File: config.mk
export PLATFORM = asap7
export DESIGN_NAME = alu_div_8bit_flat
export DESIGN_NICKNAME = d
export VERILOG_FILES = /design/src/rtl/alu_div_8bit_pkg.sv /design/src/rtl/alu_div_8bit_if.sv /design/src/rtl/alu_div_8bit_sub.sv /design/src/rtl/alu_div_8bit.sv /design/src/flat_wrapper.sv
export SDC_FILE = /design/constraint.sdc
export NUM_CORES = 1
export LEC_CHECK = 0
export ABC_AREA = 1
export BUFFER_PORTS_ARGS = -buffer_cell BUFx2_ASAP7_75t_R
export CAP_MARGIN = 25
export CORE_MARGIN = 1
export CORE_UTILIZATION = 55
export CORNER = TC
export DETAILED_ROUTE_END_ITERATION = 8
export HOLD_SLACK_MARGIN = 12.0
export PLACE_DENSITY = 0.78
export SYNTH_ARGS = -nofsm -noshare
export SYNTH_HDL_FRONTEND = slang
export SYNTH_SLANG_ARGS = --single-unit
File: constraint.sdc
# times in ps, capacitances in fF
create_clock -name clk -period 1343 [get_ports clk]
set_input_delay 134.3 -clock clk [delete_from_list [all_inputs] [get_ports clk]]
set_output_delay 134.3 -clock clk [all_outputs]
set_load 1 [all_outputs]
File: src/rtl/alu_div_8bit_pkg.sv
// Shared ALU definitions: default datapath width and the divider state encoding.
package alu_pkg;

  localparam int ALU_WIDTH = 8;

  typedef enum logic [1:0] {
    S_IDLE = 2'd0,
    S_CALC = 2'd1,
    S_DONE = 2'd2
  } div_state_t;

endpackage

File: src/rtl/alu_div_8bit_if.sv
// Start/busy/done handshake bundle between ALU control (master) and the divider (slave).
interface alu_div_8bit_if
  import alu_pkg::*;
#(
  parameter int WIDTH = ALU_WIDTH
);

  logic             start;
  logic [WIDTH-1:0] dividend;
  logic [WIDTH-1:0] divisor;
  logic             busy;
  logic             done;
  logic [WIDTH-1:0] quotient;
  logic [WIDTH-1:0] remainder;
  logic             div_by_zero;

  modport master (
    output start, dividend, divisor,
    input  busy, done, quotient, remainder, div_by_zero
  );

  modport slave (
    input  start, dividend, divisor,
    output busy, done, quotient, remainder, div_by_zero
  );

endinterface

File: src/rtl/alu_div_8bit_sub.sv
// Ripple-chain subtractor a + ~b + 1; borrow is the inverted carry-out.
module alu_sub_nbit #(
  parameter int WIDTH = 9
) (
  input  logic [WIDTH-1:0] a,
  input  logic [WIDTH-1:0] b,
  output logic [WIDTH-1:0] diff,
  output logic             borrow
);

  logic [WIDTH:0] carry;

  // Carry ripples LSB to MSB, seeded with 1 for the two's-complement of b.
  always_comb begin
    carry    = '0;
    diff     = '0;
    carry[0] = 1'b1;
    for (int i = 0; i < WIDTH; i++) begin
      diff[i]      = a[i] ^ ~b[i] ^ carry[i];
      carry[i + 1] = (a[i] & ~b[i]) | (carry[i] & (a[i] ^ ~b[i]));
    end
    borrow = ~carry[WIDTH];
  end

endmodule

File: src/rtl/alu_div_8bit.sv
// Iterative restoring divider: one quotient bit per clock, start/busy/done handshake.
module alu_div_8bit
  import alu_pkg::*;
#(
  parameter int WIDTH = ALU_WIDTH
) (
  input  logic           clk,
  input  logic           rst,
  alu_div_8bit_if.slave  bus
);

  localparam int CW = $clog2(WIDTH + 1);

  div_state_t       state;
  div_state_t       next_state;
  logic [CW-1:0]    cnt;
  logic [WIDTH:0]   rem;
  logic [WIDTH-1:0] q;
  logic [WIDTH-1:0] divisor_q;
  logic             dbz;
  logic [2*WIDTH:0] shifted;
  logic [WIDTH:0]   rem_shifted;
  logic [WIDTH:0]   trial;
  logic             borrow;

  assign shifted     = {rem, q} << 1;
  assign rem_shifted = shifted[2*WIDTH:WIDTH];

  alu_sub_nbit #(.WIDTH(WIDTH + 1)) u_sub (
    .a      (rem_shifted),
    .b      ({1'b0, divisor_q}),
    .diff   (trial),
    .borrow (borrow)
  );

  // State register.
  always_ff @(posedge clk or posedge rst) begin
    if (rst) begin
      state <= S_IDLE;
    end else begin
      state <= next_state;
    end
  end

  // Next-state logic; a zero divisor skips the iterations entirely.
  always_comb begin
    next_state = state;
    case (state)
      S_IDLE: begin
        if (bus.start) begin
          next_state = (bus.divisor == '0) ? S_DONE : S_CALC;
        end else begin
          next_state = S_IDLE;
        end
      end
      S_CALC: begin
        if (cnt == CW'(1)) begin
          next_state = S_DONE;
        end else begin
          next_state = S_CALC;
        end
      end
      S_DONE:  next_state = S_IDLE;
      default: next_state = S_IDLE;
    endcase
  end

  // Operand capture and the shift/trial-subtract iteration.
  always_ff @(posedge clk or posedge rst) begin
    if (rst) begin
      cnt       <= '0;
      rem       <= '0;
      q         <= '0;
      divisor_q <= '0;
      dbz       <= 1'b0;
    end else begin
      case (state)
        S_IDLE: begin
          if (bus.start) begin
            divisor_q <= bus.divisor;
            cnt       <= CW'(WIDTH);
            if (bus.divisor == '0) begin
              q   <= '1;
              rem <= {1'b0, bus.dividend};
              dbz <= 1'b1;
            end else begin
              q   <= bus.dividend;
              rem <= '0;
              dbz <= 1'b0;
            end
          end
        end
        S_CALC: begin
          rem <= borrow ? rem_shifted : trial;
          q   <= {shifted[WIDTH-1:1], ~borrow};
          cnt <= cnt - CW'(1);
        end
        default: begin
          cnt <= cnt;
        end
      endcase
    end
  end

  // Registered outputs; results are published from DONE and then held.
  always_ff @(posedge clk or posedge rst) begin
    if (rst) begin
      bus.busy        <= 1'b0;
      bus.done        <= 1'b0;
      bus.quotient    <= '0;
      bus.remainder   <= '0;
      bus.div_by_zero <= 1'b0;
    end else begin
      bus.busy <= (state != S_IDLE);
      bus.done <= (state == S_DONE);
      if (state == S_DONE) begin
        bus.quotient    <= q;
        bus.remainder   <= rem[WIDTH-1:0];
        bus.div_by_zero <= dbz;
      end else if (state == S_IDLE && bus.start) begin
        bus.div_by_zero <= 1'b0;
      end
    end
  end

endmodule

File: src/flat_wrapper.sv
// flat-port wrapper written by rule: the top's interface ports become plain ports
module alu_div_8bit_flat import alu_pkg::*;
#(
  parameter int WIDTH = ALU_WIDTH
)
  (clk, rst, bus_start, bus_dividend, bus_divisor, bus_busy, bus_done, bus_quotient, bus_remainder, bus_div_by_zero);
  alu_div_8bit_if #(.WIDTH(WIDTH)) bus_i ();
  input  logic clk;
  input  logic rst;
  input wire logic [$bits(bus_i.start)-1:0] bus_start;
  input wire logic [$bits(bus_i.dividend)-1:0] bus_dividend;
  input wire logic [$bits(bus_i.divisor)-1:0] bus_divisor;
  output wire logic [$bits(bus_i.busy)-1:0] bus_busy;
  output wire logic [$bits(bus_i.done)-1:0] bus_done;
  output wire logic [$bits(bus_i.quotient)-1:0] bus_quotient;
  output wire logic [$bits(bus_i.remainder)-1:0] bus_remainder;
  output wire logic [$bits(bus_i.div_by_zero)-1:0] bus_div_by_zero;
  assign bus_i.start = bus_start;
  assign bus_i.dividend = bus_dividend;
  assign bus_i.divisor = bus_divisor;
  assign bus_busy = bus_i.busy;
  assign bus_done = bus_i.done;
  assign bus_quotient = bus_i.quotient;
  assign bus_remainder = bus_i.remainder;
  assign bus_div_by_zero = bus_i.div_by_zero;
  alu_div_8bit #(.WIDTH(WIDTH)) u_core (.clk(clk), .rst(rst), .bus(bus_i));
endmodule
==> metrics.txt, run 1 <==
status finished clean; nets 401; hold crit path type register to register; GRT overflow 0; fin crit share 40.3%; H-tree depth 2; fin cells 439; Vias/cell 5.89; fin crit period 542 ps; core area 70.5 um^2; Initial Utilization 56.4%; share of layout cells above drive strength 1 19.9%; Setup crit end u_core.q[0]; worst hold start u_core.dbz; Chip Width 10.5 um; reg2reg start u_core.q[7]; input/output buffers 37; Max Clk Rate 1.85 GHz; Gate Count Post-Synth 294; cts hold-fix bufs 0; Setup Buffers After CTS 0; largest net degree at the start of global routing 51; Vias 2,586; drt total wl 655 um; Die ar. 110 um^2; clk sinks 50; critical path endpoint category register; warnings from Yosys 1; placed insts 431; Final Setup Violations 0; HPWL after DPL 482 um; number of synthesized register bits 50; Avg WL per Cell 1.49 um; arrival time at the worst endpoint 584 ps; Num CTS Buffers 5; worst vdd ir 0.00127 V; post-CTS resize count 0; fin. max-slew vios 0; Final Hold Vio Count 0; mapped cell area 39.7 um^2; Placement Setup Slack 806 ps; clock latency on the worst-skew pair 58 ps; synth unique cells 25; DP Area 45.5 um^2; first-pass GRT wire length 1100 um; critical path fanouts, max 16; R2R setup slack 801 ps; Design Area, Final 46.3 um^2; Slew headroom 29.9%; Mean Syn Cell Area 0.135 um^2; cell leakage power 27.6 nW; Area Growth Syn to Fin 16.5%; most frequent cells in the layout INVx1 (62), DFFASRHQNx1 (50), TIEHIx1 (50), BUFx2 (42), NOR2x1 (38); ANT nets after route 0; 1st-pass router iterations 2; most common cell after layout, fill and taps aside INVx1; power density cells 5520 mW/mm^2; total power 0.256 mW; Iter 0 DRT Violations 42; root buffer cell BUFx2; actual slew at the worst max-slew pin 224 ps; CTS max path bufs 2; IO Count 38; Synth Flop Type DFFASRHQNx1; worst hold slack 56.2 ps; # DRC 0; Final Wtd Congestion 0.520; CP Launch Point u_core.q[7]; Global Route Usage Sum 7.69%; FF-to-FF End u_core.q[0]; setup ws final 801 ps; chip height 10.5 um; ant diodes 0; CTS tree done; RSZ-0062 raised after global routing no; Critical Path RT 1385 ps; Async S/R FF share, synth 100%; Setup CP Type register to register; Fin Setup TNS 0 ps; Cell Rows 31; Layout Utilization 65.7%; max cap viols 0; sequential element share of the synthesized area 47.7%; Critical Path Start Type register; Worst Skew 6.02 ps; Worst-path clk slew 46 ps; number of global-route vias before repair 2,424; path depth of the worst reg2reg path 17
[critical path, stage by stage, from the launching register on]
cell and delay [ps]:
DFFASRHQNx1 78, INVx1 28, NOR2x1 20, FAx1 25, INVx1 20, FAx1 25, INVx1 20, FAx1 24
INVx1 20, FAx1 24, INVx1 19, FAx1 23, INVx1 18, FAx1 23, INVx1 24, OAI21x1 83
NOR2x1 33, OAI22x1 18
[cells in the mapped netlist, drive strengths merged, types with 6 or more instances]
cell type	number	share of area [%]
OR3	8	1.8
NAND2	8	1.8
FA	6	3.1
OA21	7	1.8
NOR2	38	8.4
AO21	34	7.5
AND2	15	3.3
BUF	12	2.6
INV	67	7.5
OAI21	12	3.5
DFFASRHQN	50	48
AOI21	24	7.0
[layer usage]
layer / global-route usage, % / vias to the layer above / wire, um
M2: 17.3 / 1437 / 250
M6: 0 / 0 / 0
M7: 0 / - / 0
M4: 2.57 / 24 / 55
M1: - / 1008 / -
M3: 15.5 / 117 / 329
M5: 2.18 / 0 / 19
[sequential cells by signal (all words and copies together), names as in the netlist]
signal,count
u_core.bus.quotient,8
u_core.bus.remainder,8
u_core.divisor_q,8
u_core.q,8
u_core.rem,8
u_core.cnt,4
u_core.state,2
u_core.bus.busy,1
u_core.bus.div_by_zero,1
u_core.bus.done,1
u_core.dbz,1
[logic make-up (layout without fill, tap and decap cells)]
logic type / after synthesis / in the layout / synth area share, %
buf+inv: 79 / 113 / 10.1
flops: 50 / 50 / 47.7
fa+ha+maj: 6 / 6 / 3.08
simple gates: 72 / 72 / 16.1
compound gates: 84 / 84 / 22.1
other cells: 1 / 50 / 0.110
xor+xnor: 2 / 2 / 0.844
[report_power, final]
part           switching [mW]  leakage, nW  internal [mW]
Combinational          0.0806         18.2         0.0635
Sequential             0.0166         8.40         0.0704
Clock                  0.0143         1.03         0.0104
[how the worst min path moves through the flow]
| stage | endpoint | slack, ps | cells past startpoint |
|---|---|---|---|
| 2_1_floorplan | u_core.bus.div_by_zero | 57 | 1 |
| 4_1_cts | u_core.bus.div_by_zero | 56 | 1 |
| 3_3_place_gp | u_core.bus.div_by_zero | 58 | 1 |
| 6_report | u_core.bus.div_by_zero | 56 | 1 |
| 3_5_place_dp | u_core.bus.div_by_zero | 59 | 1 |
| 5_1_grt | u_core.bus.div_by_zero | 60 | 1 |
[cell type report]
class                           instances  area (um^2)
Clock buffer                            7        0.773
Clock inverter                          1       0.0729
Fill cell                             411         24.2
Inverter                               67         3.00
Multi-Input combinational cell        164         16.7
Sequential cell                        50         19.0
Tap cell                               62         1.81
Tie cell                               50         2.19
Timing Repair Buffer                   38         2.78
Power figures use the tool's default switching activity.
==> run 2, diff against run 1 <==
clock period = 520 ps   (was 1343 ps; I/O delays follow)
==> metrics.txt, run 2 (same netlist as run 1, synthesis figures left out) <==
Vias 2,615 (+1.1%); Die ar. 110 um^2 (unchanged); Reg power frac 33.4% (-0.6 points); Max Clk Rate 2.06 GHz (+12%); Critical Path RT 572 ps (-813 ps); setup ws final 34.8 ps (-766 ps); first-pass GRT wire length 1110 um (+1.0%); path depth of the worst reg2reg path 19 (+2); nets 415 (+3.5%); hold crit path type input pin to register; number of global-route vias before repair 2,444 (+0.83%); largest net degree at the start of global routing 51 (unchanged); Hold Path Cell Cnt 3 (+2); chip height 10.5 um (unchanged); Area Growth Syn to Fin 19.4%; drt total wl 676 um (+3.2%); Setup CP Type register to register; Initial Utilization 56.4% (unchanged); CTS tree done; Final Setup Violations 0 (unchanged); Most Frequent Cell on Critical Path INVx1; worst hold start bus_dividend[2]; Critical Path Start Type register; RSZ-0062 raised after global routing no; most frequent cells in the layout INVx1 (62), BUFx2 (52), DFFASRHQNx1 (50), TIEHIx1 (50), NOR2x1 (38); Placement Setup Slack 29.7 ps (-776 ps); number of cells on the critical path 19 (+2); critical path fanouts, max 7 (-9); Buf/Inv on CP 8 (+1); total power 0.673 mW (+160%); placed insts 434 (+0.70%); share of layout cells above drive strength 1 22.8% (+2.9 points); Fin Setup TNS 0 ps (unchanged); clk sinks 50 (unchanged); Worst Skew 7.25 ps (+1.23 ps); cell leakage power 28.8 nW (+4.2%); Iter 0 DRT Violations 66 (+57%); Num CTS Buffers 5 (unchanged); worst vdd ir 0.00358 V (+180%); GRT overflow 0 (unchanged); ANT nets after route 0 (unchanged); clock share of power 9.5% (about the same); Filler cells 409 (-0.49%); root buffer cell BUFx2; CP Launch Point u_core.q[7]; post-CTS resize count 0 (unchanged); input/output buffers 37 (unchanged); max cap viols 0 (unchanged); Cell Rows 31 (unchanged); actual slew at the worst max-slew pin 212 ps (-12.2 ps); critical path, cell by cell INVx1, NOR2x1, FAx1, INVx1, FAx1, INVx1, FAx1, INVx1, FAx1, INVx1, FAx1, INVx1, FAx1, INVx1, OAI21x1, BUFx3, NOR3x1, NOR2x1, OAI21x1; Crit path largest cell delay 70 ps (-13 ps); Worst-path clk slew 46 ps (about the same); core area 70.5 um^2 (unchanged); 1st-pass router iterations 3 (+1); Vias/cell 5.77 (-2.0%); Global Route Usage Sum 7.82% (+0.13 points); HPWL after DPL 506 um (+5.0%); reg2reg start u_core.q[7]; CTS max path bufs 2 (unchanged); Final Hold Vio Count 0 (unchanged); critical path endpoint category register; arrival time at the worst endpoint 537 ps (-46 ps); most common cell after layout, fill and taps aside INVx1; Cell Int Power 0.382 mW (+160%); Design Area, Final 47.4 um^2 (+2.4%); worst hold slack 13.7 ps (-42.5 ps); # DRC 0 (unchanged); Final Wtd Congestion 0.514 (-1.2%); Top delay family on crit path buffers and inverters; status finished clean; power density cells 14,200 mW/mm^2 (+160%); Slew headroom 33.7% (+3.8 points); Switch Pwr 0.291 mW (+160%); Avg WL per Cell 1.49 um (about the same); Sw Ratio 43.3% (-0.31 points); ant diodes 0 (unchanged); clock latency on the worst-skew pair 58 ps (about the same); fin. max-slew vios 0 (unchanged); IO Count 38 (unchanged); CP max-delay cell DFFASRHQNx1; fin crit period 485 ps (-56.6 ps); fin crit share 93.3% (+53 points); Layout Utilization 67.3% (+1.6 points); Comb pwr share 57.1% (+0.8 points); DP Area 45.7 um^2 (+0.58%); H-tree depth 2 (unchanged); fin cells 453 (+3.2%); Chip Width 10.5 um (unchanged)
==> run 2: cell types whose count changed in the layout (fill, tap and decap cells not counted) <==
cell,previous run,this run
BUFx10,2,0
BUFx2,42,52
BUFx8,0,3
INVx3,1,0
BUFx3,1,5
==> run 2: power by group through the flow <==
stage	combinational, mW	clock, mW	sequential [mW]
final	0.385	0.0637	0.225
after global routing	0.404	0.0670	0.228
after CTS	0.383	0.0644	0.226
after detailed placement	0.381	0	0.230
after global placement	0.374	0	0.229
after floorplan	0.338	0	0.224
==> run 2: cell type report <==
class,instances,area [um^2],share of cell area [%]
Clock buffer,8,0.889,1.87
Inverter,67,3.00,6.33
Multi-Input combinational cell,164,16.7,35.3
Sequential cell,50,19.0,40.0
Tap cell,62,1.81,3.81
Tie cell,50,2.19,4.61
Timing Repair Buffer,52,3.86,8.14
==> run 2: what timing repair did <==
action                     4_1_cts  5_1_grt
setup endpoints to repair        0        7
hold endpoints to repair         9        1
hold buffers                     9        1
setup buffers                    0        1
==> run 2: worst reg2reg max path: cells and delay by family (launching register included) <==
kind                     cells  stage delay [ps]
AO/OA/AOI/OAI                2               31
adder cells (fa/ha/maj)      6              148
buffers and inverters        8              177
flip-flops                   1               70
AND/OR/NAND/NOR              3               55
==> run 2: worst paths after layout <==
kind,to,slack [ps]
min in group asynchronous,u_core.bus.done,40
setup / recovery,u_core.rem[7],35
setup reg to reg,u_core.rem[7],35
hold reg to reg,u_core.bus.div_by_zero,57
max in group asynchronous,u_core.divisor_q[6],437
hold / removal,u_core.rem[2],14
==> run 2: per-layer routing <==
layer  track usage [%]  wire, um
M6                   0         0
M5                2.26        22
M2                16.8       244
M4                2.53        58
M3                16.5       350
M7                   0         0
==> run 3, diff against run 2 <==
REMOVE_ABC_BUFFERS = 1   (was not set)
==> metrics.txt, run 3 (same netlist as run 1, synthesis figures left out) <==
cell leakage power 28.3 nW (-1.6%); Max Clk Rate 2.04 GHz (-1.2%); Hold Crit Endpoint u_core.rem[1]; ANT nets after route 0 (unchanged); hold crit path type input pin to register; largest net degree at the start of global routing 51 (unchanged); reg2reg start u_core.q[7]; CP max-delay cell DFFASRHQNx1; DRT M2 WL 238 um (-2.5%); fin cells 452 (-0.22%); root buffer cell BUFx2; fin crit period 491 ps (+5.95 ps); most frequent cells in the layout INVx1 (62), BUFx2 (53), DFFASRHQNx1 (50), TIEHIx1 (50), NOR2x1 (38); Cell Int Power 0.368 mW (-3.6%); HPWL after DPL 491 um (-2.8%); Global Route Usage Sum 8.07% (+0.25 points); worst hold start bus_dividend[1]; Vias/cell 5.80 (+0.41%); critical path, cell by cell INVx1, NOR2x1, FAx1, INVx1, FAx1, INVx1, FAx1, INVx1, FAx1, INVx1, FAx1, INVx1, FAx1, INVx1, OAI21x1, BUFx6f, NOR2x1, OAI22x1; CTS max path bufs 2 (unchanged); Layout Utilization 66.8% (-0.45 points); power density cells 14,000 mW/mm^2 (-1.6%); Crit path largest cell delay 73 ps (+4 ps); nets 414 (-0.24%); total power 0.658 mW (-2.3%); fin crit share 94.5% (+1.1 points); Placement Setup Slack 30.2 ps (+0.494 ps); path depth of the worst reg2reg path 18 (-1); fin. max-slew vios 0 (unchanged); Worst Skew 5.79 ps (-1.46 ps); most common cell after layout, fill and taps aside INVx1; critical path endpoint category register; actual slew at the worst max-slew pin 236 ps (+23.7 ps); core area 70.5 um^2 (unchanged); RSZ-0062 raised after global routing no; clk sinks 50 (unchanged); Sw Ratio 44.1% (+0.79 points); GRT overflow 0 (unchanged); arrival time at the worst endpoint 528 ps (-9 ps); routed wl M4 57 um (-1.7%); Final Hold Vio Count 0 (unchanged); Worst-path clk slew 43 ps (-3 ps); worst vdd ir 0.00300 V (-16%); R2R setup slack 29 ps (-6 ps); Avg WL per Cell 1.46 um (-1.9%); Hold Path Cell Cnt 3 (unchanged); Switch Pwr 0.290 mW (-0.48%); # DRC 0 (unchanged); Slew headroom 26.3% (-7.4 points); number of global-route vias before repair 2,550 (+4.3%); share of layout cells above drive strength 1 22.6% (-0.20 points); wire length on M3 343 um (-2.0%); Critical Path RT 557 ps (-15 ps); Comb pwr share 58.3% (+1.2 points); setup ws final 28.8 ps (-5.95 ps); Area Growth Syn to Fin 18.6%; input/output buffers 37 (unchanged); clock share of power 7.5% (-2.0 points); H-tree depth 2 (unchanged); Fin Setup TNS 0 ps (unchanged); Setup CP Type register to register; Iter 0 DRT Violations 42 (-36%); critical path fanouts, max 16 (+9); Final Wtd Congestion 0.550 (+7.0%); status finished clean; CTS tree done; Initial Utilization 56.4% (unchanged); Most Frequent Cell on Critical Path INVx1; Cell Rows 31 (unchanged); max cap viols 0 (unchanged); chip height 10.5 um (unchanged); 1st-pass router iterations 3 (unchanged); Final Setup Violations 0 (unchanged); post-CTS resize count 0 (unchanged); IO Count 38 (unchanged); Critical Path Start Type register; Reg power frac 34.2% (+0.8 points); ant diodes 0 (unchanged); FF-to-FF End u_core.q[0]; Num CTS Buffers 5 (unchanged); Chip Width 10.5 um (unchanged); Die ar. 110 um^2 (unchanged); first-pass GRT wire length 1160 um (+3.9%); Vias 2,620 (+0.19%); clock latency on the worst-skew pair 57 ps (about the same); placed insts 433 (-0.23%); drt total wl 662 um (-2.1%)
==> run 3: cell count changes in the layout (fill, tap and decap cells not counted) <==
cell    delta
BUFx2      +1
BUFx8      -3
BUFx3      -1
INVx3      +1
BUFx6f     +1
==> run 3: area by class of cell <==
class | count | area [um^2]
Sequential cell | 50 | 19.0
Inverter | 67 | 3.00
Clock inverter | 1 | 0.0729
Tap cell | 62 | 1.81
Multi-Input combinational cell | 164 | 16.7
Timing Repair Buffer | 51 | 3.85
Fill cell | 383 | 23.4
Clock buffer | 7 | 0.510
Tie cell | 50 | 2.19
==> run 3: power by group through the flow <==
| stage | logic (mW) | registers [mW] | clock network (mW) |
|---|---|---|---|
| final | 0.384 | 0.225 | 0.0494 |
| after detailed placement | 0.380 | 0.230 | 0 |
| after global routing | 0.408 | 0.228 | 0.0527 |
| after floorplan | 0.324 | 0.224 | 0 |
| after CTS | 0.382 | 0.225 | 0.0500 |
| after global placement | 0.372 | 0.228 | 0 |
==> run 3: per-stage QoR <==
step	area [um^2]	hold slack [ps]
floorplan	40.9	56.7
global placement	45.7	58.1
global route	47.1	12.1
detailed placement	45.7	58.4
CTS	46.9	12.1
finish	47.1	13.6
==> run 3: what timing repair did <==
action | CTS | global route
endpoints found under the hold margin | 9 | 0
setup buffers | 0 | 2
hold buffers | 9 | 0
setup endpoints to repair | 0 | 1
==> run 3: critical path, delay by kind of cell, from the launching register on <==
kind	cells	cell delay [ps]
flip-flops	1	73
buffers and inverters	8	176
AO/OA/AOI/OAI	2	37
AND/OR/NAND/NOR	2	37
adder cells (fa/ha/maj)	6	144
==> run 3: routing by layer <==
metal | share of wire [%] | global-route usage (%)
M7 | 0 | 0
M6 | 0 | 0
M5 | 3.5 | 2.52
M4 | 8.6 | 2.61
M3 | 52 | 16.6
M2 | 36 | 17.7
==> run 3: worst max path at each step <==
| stage | to | depth (start not counted) | startpoint |
|---|---|---|---|
| 6_report | u_core.q[0] | 18 | u_core.q[7] |
| 5_1_grt | u_core.q[0] | 18 | u_core.q[7] |
| 4_1_cts | u_core.q[0] | 18 | u_core.q[7] |
| 3_5_place_dp | u_core.q[0] | 18 | u_core.q[7] |
| 3_3_place_gp | u_core.q[0] | 18 | u_core.q[7] |
| 2_1_floorplan | u_core.q[0] | 17 | u_core.q[7] |
